File: src/rtl/if_prefetch_pkg.sv
// Shared types and constants for the instruction-fetch prefetch stage.
//   addr_t / data_t : address and instruction word types
//   enable_t        : single-bit control strobe
//   fetch_entry_t   : one prefetch-queue entry, PC plus instruction
package if_prefetch_pkg;

  localparam int WORD_W = 32;

  typedef logic [WORD_W-1:0] addr_t;
  typedef logic [WORD_W-1:0] data_t;
  typedef logic              enable_t;

  // addi x0, x0, 0 -- presented to decode whenever nothing is valid.
  localparam data_t NOP_INSTR = 32'h0000_0013;

  typedef struct packed {
    addr_t pc;
    data_t instr;
  } fetch_entry_t;

  // Sequential word address; wraps modulo 2^WORD_W.
  function automatic addr_t next_word(input addr_t a);
    return a + addr_t'(4);
  endfunction

endpackage

File: src/rtl/if_prefetch_fetch_queue.sv
// Prefetch queue: DEPTH-entry synchronous FIFO of fetch entries.
//   clk, rst    : clock, asynchronous active-high reset
//   push        : write push_entry at the tail
//   pop         : drop the head entry
//   flush       : empty the queue; wins over push and pop
//   push_entry  : entry to write
//   head        : current head entry (undefined contents when count == 0)
//   count       : number of valid entries, 0..DEPTH
module fetch_queue
  import if_prefetch_pkg::*;
#(
  parameter int DEPTH = 4
) (
  input  logic                       clk,
  input  logic                       rst,
  input  logic                       push,
  input  logic                       pop,
  input  logic                       flush,
  input  fetch_entry_t               push_entry,
  output fetch_entry_t               head,
  output logic [$clog2(DEPTH):0]     count
);

  localparam int AW = $clog2(DEPTH);
  localparam int CW = AW + 1;
  // DEPTH is a power of two, so this mask is the natural pointer wrap.
  localparam logic [AW-1:0] PTR_MASK = AW'(DEPTH - 1);

  fetch_entry_t  mem [DEPTH];
  logic [AW-1:0] rd_ptr;
  logic [AW-1:0] wr_ptr;

  always_ff @(posedge clk or posedge rst) begin
    if (rst) begin
      rd_ptr <= '0;
      wr_ptr <= '0;
      count  <= '0;
    end else if (flush) begin
      rd_ptr <= '0;
      wr_ptr <= '0;
      count  <= '0;
    end else begin
      if (push) wr_ptr <= (wr_ptr + AW'(1)) & PTR_MASK;
      if (pop)  rd_ptr <= (rd_ptr + AW'(1)) & PTR_MASK;
      case ({push, pop})
        2'b10:   count <= count + CW'(1);
        2'b01:   count <= count - CW'(1);
        default: count <= count;
      endcase
    end
  end

  // Storage needs no reset; count qualifies every read.
  always_ff @(posedge clk) begin
    if (push && !flush) mem[wr_ptr] <= push_entry;
  end

  assign head = mem[rd_ptr];

endmodule

File: src/rtl/if_prefetch.sv
// Instruction-fetch prefetch stage.
// Issues sequential fetch requests over a valid/ready channel, tracks
// in-order variable-latency responses, buffers them with their PCs and
// hands them to decode over a valid/ready handshake. A redirect flushes
// the buffer, restarts fetch at the target and drops responses to any
// requests still in flight.
//   clk, rst             : clock, asynchronous active-high reset
//   redirect_i/_addr_i   : flush and restart fetch at the given address
//   imem_req_*           : fetch request channel (valid/ready/addr)
//   imem_resp_*          : in-order response channel (valid/data)
//   valid_o / ready_i    : decode handshake
//   instruction_o, pc_o, pc_next_o : head entry (NOP / 0 / 0 when invalid)
module if_prefetch
  import if_prefetch_pkg::*;
#(
  parameter int              XLEN     = 32,
  parameter logic [XLEN-1:0] RESET_PC = 32'h0000_0000,
  parameter int              DEPTH    = 4
) (
  input  logic            clk,
  input  logic            rst,
  input  logic            redirect_i,
  input  logic [XLEN-1:0] redirect_addr_i,
  output logic            imem_req_valid_o,
  input  logic            imem_req_ready_i,
  output logic [XLEN-1:0] imem_req_addr_o,
  input  logic            imem_resp_valid_i,
  input  logic [XLEN-1:0] imem_resp_data_i,
  output logic            valid_o,
  input  logic            ready_i,
  output logic [XLEN-1:0] instruction_o,
  output logic [XLEN-1:0] pc_o,
  output logic [XLEN-1:0] pc_next_o
);

  localparam int            CW      = $clog2(DEPTH) + 1;
  localparam logic [CW-1:0] DEPTH_C = CW'(DEPTH);
  localparam logic [CW:0]   DEPTH_W = (CW + 1)'(DEPTH);

  addr_t         fetch_pc;
  addr_t         resp_pc;
  logic [CW-1:0] outstanding;
  logic [CW-1:0] discard;
  logic [CW-1:0] cnt;
  logic [CW-1:0] live;
  logic [CW:0]   credit_used;
  logic          accept;
  logic          keep;
  logic          pop;
  fetch_entry_t  head;
  fetch_entry_t  push_entry;

  // Requests still owed a slot: queued entries plus live in-flight fetches.
  assign live        = outstanding - discard;
  assign credit_used = {1'b0, cnt} + {1'b0, live};

  assign imem_req_valid_o = !rst && !redirect_i
                            && (credit_used < DEPTH_W)
                            && (outstanding < DEPTH_C);
  assign imem_req_addr_o  = fetch_pc;
  assign accept           = imem_req_valid_o && imem_req_ready_i;

  // A response landing in a redirect cycle belongs to the old stream.
  assign keep = imem_resp_valid_i && !redirect_i && (discard == '0);

  always_ff @(posedge clk or posedge rst) begin
    if (rst) begin
      fetch_pc    <= RESET_PC;
      resp_pc     <= RESET_PC;
      outstanding <= '0;
      discard     <= '0;
    end else begin
      if (redirect_i) begin
        fetch_pc <= redirect_addr_i;
        resp_pc  <= redirect_addr_i;
      end else begin
        if (accept) fetch_pc <= next_word(fetch_pc);
        if (keep)   resp_pc  <= next_word(resp_pc);
      end

      outstanding <= outstanding + CW'(accept) - CW'(imem_resp_valid_i);

      // No request is accepted in a redirect cycle, so everything still
      // outstanding after this edge belongs to the abandoned stream.
      if (redirect_i)
        discard <= outstanding - CW'(imem_resp_valid_i);
      else if (imem_resp_valid_i && (discard != '0))
        discard <= discard - CW'(1);
    end
  end

  assign push_entry = '{pc: resp_pc, instr: imem_resp_data_i};

  fetch_queue #(
    .DEPTH (DEPTH)
  ) u_queue (
    .clk        (clk),
    .rst        (rst),
    .push       (keep),
    .pop        (pop),
    .flush      (redirect_i),
    .push_entry (push_entry),
    .head       (head),
    .count      (cnt)
  );

  assign valid_o       = (cnt != '0) && !redirect_i;
  assign pop           = valid_o && ready_i;
  assign instruction_o = valid_o ? head.instr : NOP_INSTR;
  assign pc_o          = valid_o ? head.pc : '0;
  assign pc_next_o     = valid_o ? next_word(head.pc) : '0;

endmodule

File: config.mk
export PLATFORM = ihp-sg13g2
export DESIGN_NAME = if_prefetch
export DESIGN_NICKNAME = d
export VERILOG_FILES = /design/src/rtl/if_prefetch_pkg.sv /design/src/rtl/if_prefetch_fetch_queue.sv /design/src/rtl/if_prefetch.sv
export SDC_FILE = /design/constraint.sdc
export NUM_CORES = 1
export LEC_CHECK = 0
export BUFFER_PORTS_ARGS = -buffer_cell sg13g2_buf_2
export CORE_ASPECT_RATIO = 2
export CORE_MARGIN = 35
export CORE_UTILIZATION = 55
export CTS_CLUSTER_SIZE = 6
export DETAILED_ROUTE_END_ITERATION = 10
export PLACE_DENSITY = 0.87
export SLEW_MARGIN = 20
export SYNTH_ARGS = -nofsm -noshare
export SYNTH_HDL_FRONTEND = slang
export SYNTH_SLANG_ARGS = --single-unit
File: constraint.sdc
create_clock -name clk -period 3.3 [get_ports clk]
set_input_delay 0.66 -clock clk [delete_from_list [all_inputs] [get_ports clk]]
set_output_delay 0.66 -clock clk [all_outputs]
set_load 0.005 [all_outputs]
# Yosys cells after proc, flatten, opt, wreduce, memory -nomap -nowiden
# Memory sizes are Yosys's and may differ from the RTL's.
# Cells that the tools add are included.
[word_totals]
reg_bits = 77
mem_bits_rw = 256
inputBits = 70
output_inout_bits = 130
wordCells = 62
mem_count = 1
[op_classes]
n_addsub = 13
order_cmp = 2
n_eq_ne = 2
n_mux = 17
reduce_logical = 20
[mem_list]
columns = ["memory", "words", "word_bits", "rd", "rd_ports_with_merged_regs", "wr", "line", "rtl"]
rows = [
  ["u_queue.mem", 4, 64, 1, 0, 1, "if_prefetch_fetch_queue.sv:29", "fetch_entry_t mem [DEPTH];"],
]
[ops]
columns = ["op", "count"]
rows = [
  ["two-way mux 32 bit", 7],
  ["adder 32 x 3 -> 32 bit (second input constant)", 3],
  ["logical AND 1 bit", 10],
  ["two-way mux 3 bit", 3],
  ["nonzero test 3 bit", 3],
  ["two-way mux 2 bit", 4],
  ["nonzero test 2 bit", 4],
  ["case mux 3 bit (2 select lines)", 1],
  ["subtractor 3 x 1 -> 3 bit", 2],
  ["subtractor 3 x 1 -> 3 bit (second input constant)", 2],
  ["adder 2 x 1 -> 2 bit (second input constant)", 2],
  ["adder 3 x 3 -> 4 bit", 1],
  ["less-than comparator 4 x 3 -> 1 bit (second input constant)", 1],
  ["adder 3 x 1 -> 3 bit", 1],
  ["adder 3 x 1 -> 3 bit (second input constant)", 1],
  ["zero test 3 bit", 1],
  ["less-than comparator 3 bit (second input constant)", 1],
  ["subtractor 3 bit", 1],
  ["== test 2 x 1 -> 1 bit (second input constant)", 1],
  ["== test 2 bit (second input constant)", 1],
  ["zero test 1 bit", 2],
  ["two-way mux 1 bit", 2],
]

# Logic depth before layout (Yosys ltp)
# Gate-level depths: netlist of run 1.
[logic_depth]
word_depth = 8
ltp_mapped = 11

# Hierarchy
# A second synthesis of run 1 with hierarchy kept.
[hier_totals]
hier_cells = 1345
hier_area_um2 = 31145.7
[by_module_without_submodules]
columns = ["module", "instances", "cells_per_inst", "area_each_um2", "seq_area_each_um2"]
rows = [
  ["fetch_queue", 1, 662, 21749.2, 12884.1],
  ["if_prefetch", 1, 683, 9396.5, 3331.2],
]

# Worst setup path after synthesis of run 1
# OpenSTA, ideal clock, no wires.
[synth_timing]
path_type = "reg2out"
start = "register u_queue.rd_ptr[0]"
end = "output port instruction_o[19]"
arrival_ns = 1.569
setup_slack_ns = 1.071
stages_incl_launch_ff = 8
n_path_buf = 5
cell_sequence = "dfrbpq_1 -> buf_16 -> buf_8 -> buf_2 -> buf_2 -> buf_1 -> mux4_1 -> and2_1"
[synth_between]
elab_chain_cells = 2
[synth_rtl]
columns = ["element", "line", "rtl"]
rows = [
  ["from (decl)", "if_prefetch_fetch_queue.sv:30", "logic [AW-1:0] rd_ptr;"],
  ["from (signal assigned)", "if_prefetch_fetch_queue.sv:44", "if (pop) rd_ptr <= (rd_ptr + AW'(1)) & PTR_MASK;"],
  ["memory (4 x 64 bit)", "n/a", ""],
  ["two-way mux 32 bit", "if_prefetch.sv:109", "assign instruction_o = valid_o ? head.instr : NOP_INSTR;"],
  ["to (decl)", "if_prefetch.sv:31", "output logic [XLEN-1:0] instruction_o,"],
]
# No other way between the ends.

# Worst setup path in the final report of run 1
[layout_timing]
start = "register u_queue.rd_ptr[0]"
end = "output port pc_next_o[30]"
[layout_between]
elab_chain_cells = 3
[layout_rtl]
columns = ["element", "line", "rtl"]
rows = [
  ["memory (4 x 64 bit)", "n/a", ""],
  ["adder 32 x 3 -> 32 bit", "if_prefetch_pkg.sv:23", "return a + addr_t'(4);"],
  ["two-way mux 32 bit", "if_prefetch.sv:111", "assign pc_next_o = valid_o ? next_word(head.pc) : '0;"],
  ["to (decl)", "if_prefetch.sv:33", "output logic [XLEN-1:0] pc_next_o"],
]
# No other way between the ends.

==> results.md, run 1 <==
* Status: complete, no violations
* Initial antenna violation count at 0
* Fillers at 2250
* Yosys reg bits at 331
* Initial Util at 0.5574
* Final Hold Fails at 0
* CP dominant cell by count: buf_2
* Port Buffer Count at 199
* Min-delay src: u_queue.mem[2][42]
* Cell Rows at 86
* Worst setup margin at 0.2253 ns
* Multi-input gate area at 12300 um2
* Critical Path RT at 2.64 ns
* Die area at 93510 um2
* Post-Route Setup TNS at 0 ns
* Diode count at 0
* Worst-Skew Late Latency at 0.28 ns
* All-Layer GR Usage at 0.08544
* H-tree depth at 3
* Clk sinks at 331
* Largest net degree at the start of global routing at 9
* Synth Flop Type: dfrbpq_1
* Dpl ws at 0.2262 ns
* Clock transition at path regs at 0.02 ns
* Vias at 11250
* Max-fanout violation count at 0
* First drt pass iteration count at 5
* Final slew viol count at 0
* Hold Crit Endpoint: u_queue.mem[2][42]
* Num ports at 200
* CP endpoint kind: primary output
* Share of cells above drive strength 1 at 0.1562
* Drt total wl at 61.54 mm
* DRT iter0 DRCs at 576
* R2r setup slk at 0.94 ns
* Max incr delay on CP at 0.32 ns
* Crit Path Max Fanout at 8
* Root buffer cell: buf_16
* Post-Synthesis Cells at 1304
* Netlist cell types at 33
* GPL Wtd Cong at 0.5482
* Setup Crit Path Kind: flip-flop to primary output
* Fin nets at 1907
* Crit path max-delay cell type: dfrbpq_1
* Post-synth top area cell: dfrbpq_1
* WL/cell at 33.50 um
* Clock Tree Buf Depth at 3
* Synth top area share at 0.5452
* Synth area leaders: dfrbpq_1 (55%), mux2_1 (17%), mux4_1 (8.1%)
* DRC Markers at 0
* Worst vdd ir at 4176 uV
* Hold path depth at 2
* Unrepaired setup endpoints after global routing: false
* Final Skew at 0.009238 ns
* Dpl hpwl at 48.54 mm
* Final setup fails at 0
* Cts bufs inserted at 65
* CP Data Arrival Time at 2.41 ns
* WL Metal4 at 1.818 mm
* CP delay by family, top: simple AND/OR/NAND/NOR gates
* Most frequent cell after synthesis: dfrbpq_1
* N_taps at 0
* Die X at 234.4 um
* Synth-to-Final Area Change at 22.20%
* Max-slew headroom at 0.7010
* Leakage power total at 1354 nW
* CTS tree: done
* Max Clk Rate at 325.2 MHz
* Seq/Total Area, Yosys at 0.5452
* Total grt overflow at 0
* CP Launch Type: flip-flop
* Slew @ Worst Pin at 0.7498 ns
* First-pass GRT wire length at 91.75 mm
* R2R depth at 8
* Worst R2R End: resp_pc[29]
* Buffers & Inverters on Critical Path at 5
* Register cell area after layout at 16220 um2
* CP cell instances: buf_2 > buf_8 > buf_8 > mux4_1 > and4_1 > and3_1 > nand4_1 > buf_2 > nor4_2 > xnor2_1 > nor2_1 > buf_2
* Vias in the first global route at 11810
* Max-cap violations at 0
* Cell area after synthesis at 29740 um2
* Final period utilization at 0.9317
* Tmin final at 3.075 ns
* Metal3 WL at 26.52 mm
* Synth cell count leaders: dfrbpq_1 (331), mux2_1 (279), buf_1 (101)
* Via-per-instance ratio at 6.126
* Metal2 WL at 33.21 mm
* Highest metal used: Metal4
* RR Startpoint: resp_pc[4]
* Syn_area_per_cell at 22.81 um2
* Ys Warns at 1
* Hold buffers post-CTS at 0
* DRT antenna net count at 0
* Pwr per Cell Area at 361.8 nW/um2
* Die Span Y at 398.9 um
* Core Box Area at 53370 um2
* Hold Path Class: flip-flop to flip-flop
flip-flops by register name, summed over array words and instances, names as in the netlist:
name / flops
u_queue.count: 3
resp_pc: 31
u_queue.wr_ptr: 2
imem_req_addr_o: 31
outstanding: 3
u_queue.rd_ptr: 2
discard: 3
u_queue.mem: 256
logic make-up (layout without fill, tap and decap cells):
kind of cell           after synthesis  count (layout)  share of synthesized area
multiplexers                       342             342                     0.2509
flip-flops                         331             331                     0.5452
AND/OR/NAND/NOR                    330             330                    0.09974
buffers and inverters              144             422                    0.04099
XOR/XNOR                            79              79                    0.03855
AO/OA/AOI/OAI                       77              77                    0.02440
other                                1             256                  0.0002440
power breakdown:
group,internal (mW),total (mW),switching [mW]
sequential,6.68,7.10,0.424
clock,2.86,4.15,1.29
combinational,1.12,1.90,0.778
through the flow:
step	instances	power [mW]	hold slack [ns]	cell area [um2]	utilization
after floorplan	1559	8.461	0.2622	31590	-
after global placement	1763	8.902	0.2820	33310	0.6242
after detailed placement	1763	9.007	0.2847	33310	0.6242
after CTS	1832	13.16	0.2908	36290	0.6801
after global routing	1837	13.54	0.3092	36350	0.6811
final	1837	13.15	0.2944	36350	0.6811
worst reg2reg max path, delay by kind of cell (launching register included):
family	cells	stage delay [ns]
multiplexers	1	0.13
XOR/XNOR	1	0.13
buffers and inverters	1	0.22
flip-flops	1	0.28
AND/OR/NAND/NOR	5	1.49
what timing repair did:
action                                  4_1_cts  5_1_grt
pin swaps                                     1        1
endpoints found under the setup margin        2        7
resized for setup                             0        1
setup buffers                                 2        5
layout make-up:
| cell class | count | area share |
|---|---|---|
| Inverter | 21 | 0.003145 |
| Clock buffer | 65 | 0.08112 |
| Sequential cell | 331 | 0.4461 |
| Clock inverter | 2 | 0.0004493 |
| Timing Repair Buffer | 334 | 0.07957 |
| Tie cell | 256 | 0.05112 |
| Multi-Input combinational cell | 828 | 0.3385 |
layout by cell type (no fill, tap or decap), drive strengths merged:
| cell | synthesis | final |
|---|---|---|
| o21ai | 46 | 46 |
| a21oi | 22 | 22 |
| or2 | 4 | 4 |
| dfrbpq | 331 | 331 |
| nand3b | 3 | 3 |
| nor4 | 6 | 6 |
| nand4 | 29 | 29 |
| and3 | 7 | 7 |
| nand2 | 58 | 58 |
| or3 | 4 | 4 |
| nand2b | 13 | 13 |
| mux2 | 279 | 279 |
| buf | 123 | 399 |
| and4 | 10 | 10 |
| a21o | 4 | 4 |
| a22oi | 4 | 4 |
| xnor2 | 44 | 44 |
| or4 | 2 | 2 |
| xor2 | 35 | 35 |
| nor2b | 9 | 9 |
| nand3 | 33 | 33 |
| and2 | 73 | 73 |
| nor3 | 11 | 11 |
| a221oi | 1 | 1 |
| tiehi | 1 | 256 |
| inv | 21 | 23 |
| mux4 | 63 | 63 |
| nor2 | 68 | 68 |
how the worst max path moves through the flow:
stage,depth (start not counted),startpoint,end
floorplan,7,u_queue.rd_ptr[0],instruction_o[19]
global placement,11,u_queue.rd_ptr[0],pc_next_o[30]
detailed placement,11,u_queue.rd_ptr[0],pc_next_o[30]
CTS,11,u_queue.rd_ptr[0],pc_next_o[31]
global route,13,u_queue.rd_ptr[0],pc_next_o[27]
finish,12,u_queue.rd_ptr[0],pc_next_o[30]
metal layers:
layer	up-vias	track usage
Metal1	5766	-
Metal2	5236	0.2174
Metal3	252	0.1303
Metal4	0	0.002404
Metal5	-	0
(Power assumes the default switching activity.)
==> run 2: changes to the inputs <==
--- a/config.mk
+++ b/config.mk
@@ -6,7 +6,7 @@
 export NUM_CORES = 1
 export LEC_CHECK = 0
 export BUFFER_PORTS_ARGS = -buffer_cell sg13g2_buf_2
-export CORE_ASPECT_RATIO = 2
+export CORE_ASPECT_RATIO = 0.8
 export CORE_MARGIN = 35
 export CORE_UTILIZATION = 55
 export CTS_CLUSTER_SIZE = 6
==> results.md, run 2 (synthesis results as in run 1) <==
* CP Data Arrival Time at 2.48 ns
* Metal4 usage at 0.0001840
* Final Skew at 0.008302 ns
* Final slew viol count at 0
* Metal3 GRT Util at 0.1357
* Diode count at 0
* Buffers & Inverters on Critical Path at 4
* Initial antenna violation count at 0
* Hold buffers post-CTS at 0
* Die X at 330.0 um
* Drt total wl at 61.58 mm
* Busiest grt layer: Metal2
* Clk sinks at 331
* Fin nets at 1899
* N_taps at 0
* Vias in the first global route at 11900
* Max FFs per register at 256
* Synth-to-Final Area Change at 21.08%
* Cells after DPL at 1758
* Tmin final at 3.143 ns
* Via-per-instance ratio at 6.063
* Share of cells above drive strength 1 at 0.1509
* Num ports at 200
* Die Span Y at 278 um
* Port Buffer Count at 199
* Total power at 12.95 mW
* Initial Util at 0.5611
* First-pass GRT wire length at 91.20 mm
* Combinational Power Share at 0.148
* Setup Crit Path Kind: flip-flop to primary output
* Largest net degree at the start of global routing at 9
* Non-Filler Instances at 1829
* CP Launch Type: flip-flop
* R2R depth at 8
* CP dominant cell by count: buf_2
* Util after Layout at 0.6794
* Total grt overflow at 0
* Max-slew headroom at 0.8095
* Largest register by flop count: u_queue.mem
* Hold Path Class: flip-flop to flip-flop
* Crit path max-delay cell type: dfrbpq_1
* Clock power frac at 0.303
* CP cell instances: buf_4 > buf_2 > mux4_1 > nand4_1 > nor4_2 > nand4_1 > buf_2 > nor4_2 > xnor2_1 > nor2_1 > buf_2
* Leakage power total at 1340 nW
* Core Box Area at 53010 um2
* Internal at 10.44 mW
* Slew @ Worst Pin at 0.4777 ns
* Critical Path RT at 2.64 ns
* Fillers at 2250
* First drt pass iteration count at 4
* Dpl hpwl at 47.56 mm
* CP delay by family, top: simple AND/OR/NAND/NOR gates
* Final setup fails at 0
* Max incr delay on CP at 0.32 ns
* Max Clk Rate at 318.2 MHz
* Register cell area after layout at 16220 um2
* Most frequent cells in the layout: dfrbpq_1 (331), mux2_1 (279), tiehi (256)
* All-Layer GR Usage at 0.08540
* Vias at 11090
* Root buffer cell: buf_8
* H-tree depth at 3
* CTS tree: done
* Clock transition at path regs at 0.02 ns
* Sw frac at 0.1937
* Multi-input gate area at 12300 um2
* DRC Markers at 0
* Metal2 Usage GRT at 0.2131
* Crit Path Max Fanout at 8
* Reg power frac at 0.550
* DRT iter0 DRCs at 560
* Cts bufs inserted at 65
* CP endpoint kind: primary output
* Status: complete, no violations
* Max-cap violations at 0
* Cell Rows at 54
* Die area at 91740 um2
* P_sw at 2.508 mW
* Pwr per Cell Area at 359.5 nW/um2
* Worst-Skew Late Latency at 0.34 ns
* Worst vdd ir at 4412 uV
* Hold path depth at 2
* DRT antenna net count at 0
* Final period utilization at 0.9523
* GPL Wtd Cong at 0.5496
* Max-fanout violation count at 0
* Critical path depth at 11
* Most common cell after layout, fill and taps aside: dfrbpq_1
* Clock Tree Buf Depth at 3
* WL/cell at 33.67 um
* Final Hold Fails at 0
run 2: changes by cell type in the layout (fill, tap and decap cells not counted):
cell and delta:
buf_2 -5, buf_4 -3, buf_16 -9, buf_8 +6
buf_1 +3
run 2: final timing paths:
path / start / to / slack (ns)
max: u_queue.rd_ptr[0] / pc_next_o[30] / 0.16
min: u_queue.mem[1][49] / u_queue.mem[1][49] / 0.29
max reg2reg: resp_pc[4] / resp_pc[29] / 1.01
min reg2reg: u_queue.mem[1][49] / u_queue.mem[1][49] / 0.29
max in group asynchronous: rst / resp_pc[0] / 2.04
min in group asynchronous: rst / discard[1] / 0.68
run 2: per-stage QoR:
step,cell area (um2),TNS (ns),hold WS [ns],setup slack [ns]
2_1_floorplan,31590,0,0.2622,1.071
3_3_place_gp,33200,0,0.2760,0.5107
5_1_grt,36010,-0.007733,0.2916,-0.007733
4_1_cts,35970,0,0.2866,0.04981
3_5_place_dp,33200,0,0.2799,0.4328
6_report,36010,0,0.2877,0.1573
run 2: what timing repair did:
item | CTS | global route
setup buffers | 0 | 4
endpoints found under the setup margin | 0 | 6
gates resized for setup | 0 | 2
run 2: worst reg2reg max path, stage delays in order, from the launching register on:
cell      delay, ns
dfrbpq_1       0.28
nand4_1        0.19
nor4_1         0.36
nand4_1        0.33
nor3_1         0.30
buf_1          0.22
nand4_1        0.22
xnor2_1        0.14
mux2_1         0.12
run 2: power groups by stage:
stage / logic [mW] / registers, mW / clock network, mW
2_1_floorplan: 1.54 / 6.92 / 0
3_3_place_gp: 1.82 / 7.11 / 0
3_5_place_dp: 1.87 / 7.15 / 0
4_1_cts: 1.90 / 7.12 / 3.93
5_1_grt: 2.05 / 7.19 / 4.07
6_report: 1.91 / 7.12 / 3.92
run 2: routing by layer:
metal,up-vias,wire length [um]
Metal5,-,0
Metal2,5168,33520
Metal3,204,27010
Metal1,5718,-
Metal4,0,1051
run 2: cell type report:
type,count,area share
repair buffers,326,0.07648
multi-input cells,828,0.3416
flip-flops and latches,331,0.4503
tie cells,256,0.05159
clock inverters,2,0.0004534
inverters,21,0.003174
clock buffers,65,0.07643
==> run 3: changes to the inputs <==
--- a/config.mk
+++ b/config.mk
@@ -12,6 +12,7 @@
 export CTS_CLUSTER_SIZE = 6
 export DETAILED_ROUTE_END_ITERATION = 10
 export PLACE_DENSITY = 0.87
+export RECOVER_POWER = 50
 export SLEW_MARGIN = 20
 export SYNTH_ARGS = -nofsm -noshare
 export SYNTH_HDL_FRONTEND = slang
==> results.md, run 3 (synthesis results as in run 1) <==
* Max Clk Rate at 319.5 MHz
* Drt total wl at 61.50 mm
* P_sw at 2.509 mW
* CTS tree: done
* DRC Markers at 0
* Max-fanout violation count at 0
* Fillers at 2269
* Tmin final at 3.130 ns
* Clock transition at path regs at 0.02 ns
* Final Cell Area at 35940 um2
* Initial Util at 0.5611
* Dpl hpwl at 47.56 mm
* Most frequent cells in the layout: dfrbpq_1 (331), mux2_1 (279), tiehi (256)
* Vias at 11130
* Crit Path Max Fanout at 8
* Critical Path RT at 2.64 ns
* Min-delay src: u_queue.mem[1][49]
* Total grt overflow at 0
* Combinational Power Share at 0.147
* Final period utilization at 0.9486
* Vias in the first global route at 11900
* First-pass GRT wire length at 91.20 mm
* CP Launch Type: flip-flop
* Diode count at 0
* Die Span Y at 278 um
* Fin nets at 1899
* Largest net degree at the start of global routing at 9
* Metal3 WL at 27.07 mm
* Share of cells above drive strength 1 at 0.1301
* Worst R2R End: resp_pc[29]
* Via-per-instance ratio at 6.084
* Synth-to-Final Area Change at 20.84%
* Final Skew at 0.009261 ns
* R2r setup slk at 1.11 ns
* Num ports at 200
* Setup Crit Path Kind: flip-flop to primary output
* N_taps at 0
* CP startpoint: u_queue.rd_ptr[0]
* Hold path depth at 2
* Hold Path Class: flip-flop to flip-flop
* Initial antenna violation count at 0
* Clock power frac at 0.303
* DRT antenna net count at 0
* Die area at 91740 um2
* Non-Filler Instances at 1829
* Die X at 330.0 um
* Final setup fails at 0
* Max FFs per register at 256
* CP endpoint kind: primary output
* Clk sinks at 331
* Largest register by flop count: u_queue.mem
* WL Metal4 at 890 um
* WL/cell at 33.63 um
* Sw frac at 0.1939
* Final slew viol count at 0
* Internal at 10.43 mW
* Root buffer cell: buf_8
* Most common cell after layout, fill and taps aside: dfrbpq_1
* R2R depth at 8
* Post-Route Setup TNS at 0 ns
* Worst-Skew Late Latency at 0.34 ns
* Port Buffer Count at 199
* H-tree depth at 3
* Clock Tree Buf Depth at 3
* GPL Wtd Cong at 0.5496
* Register cell area after layout at 16220 um2
* Reg power frac at 0.550
* Pwr per Cell Area at 359.9 nW/um2
* Slew @ Worst Pin at 0.4916 ns
* Status: complete, no violations
* Cts bufs inserted at 65
* Max-slew headroom at 0.8040
* Core Box Area at 53010 um2
* Leakage power total at 1339 nW
* Metal2 WL at 33.54 mm
* CP Data Arrival Time at 2.47 ns
* Worst vdd ir at 4413 uV
* DRT iter0 DRCs at 537
* Placed Area at 33200 um2
* Multi-input gate area at 12300 um2
* RR Startpoint: resp_pc[4]
* Cell Rows at 54
* Final Hold Fails at 0
* Util after Layout at 0.6781
* Max-cap violations at 0
* Cells after DPL at 1758
* First drt pass iteration count at 5
* Worst setup path end: pc_next_o[30]
* All-Layer GR Usage at 0.08540
run 3: cell count changes in the layout (fill, tap and decap cells not counted):
cell   change
buf_2     -38
buf_1     +38
run 3: worst min path at each step:
stage	endpoint	slack, ns
after floorplan	u_queue.mem[1][42]	0.26
after global placement	u_queue.mem[3][49]	0.28
after detailed placement	u_queue.mem[1][49]	0.28
after CTS	u_queue.mem[1][49]	0.29
after global routing	u_queue.mem[1][49]	0.29
final	u_queue.mem[1][49]	0.29
run 3: layout make-up:
| cell class | count | share of cell area |
|---|---|---|
| tie cells | 256 | 0.05169 |
| repair buffers | 326 | 0.07471 |
| clock buffers | 65 | 0.07658 |
| inverters | 21 | 0.003180 |
| multi-input cells | 828 | 0.3423 |
| clock inverters | 2 | 0.0004543 |
| flip-flops and latches | 331 | 0.4511 |
run 3: stage by stage:
step	total power, mW	hold WS [ns]	setup slack, ns
2_1_floorplan	8.461	0.2622	1.071
3_3_place_gp	8.923	0.2760	0.5107
3_5_place_dp	9.019	0.2799	0.4328
4_1_cts	12.95	0.2866	0.04981
5_1_grt	13.31	0.2916	-0.007733
6_report	12.94	0.2859	0.1698
run 3: critical path, stage by stage, from the launching register on:
cell and delay [ns]:
dfrbpq_1 0.31, buf_4 0.24, buf_2 0.17, mux4_1 0.28, nand4_1 0.16, nor4_2 0.25
nand4_1 0.22, buf_2 0.14, nor4_2 0.11, xnor2_1 0.12, nor2_1 0.05, buf_2 0.08
run 3: routing by layer:
| metal | share of wire | global-route usage |
|---|---|---|
| Metal2 | 0.55 | 0.2131 |
| Metal3 | 0.44 | 0.1357 |
| Metal4 | 0.014 | 0.0001840 |
| Metal5 | 0 | 0 |
run 3: power by group through the flow:
stage	clock, mW	combinational (mW)	sequential [mW]
floorplan	0	1.54	6.92
global placement	0	1.82	7.11
detailed placement	0	1.87	7.15
CTS	3.93	1.90	7.12
global route	4.07	2.04	7.19
finish	3.92	1.90	7.12
run 3: timing repair:
item	CTS	global route
hold buffers	0	0
endpoints found under the setup margin	0	6
resized for setup	0	2
setup buffers	0	4
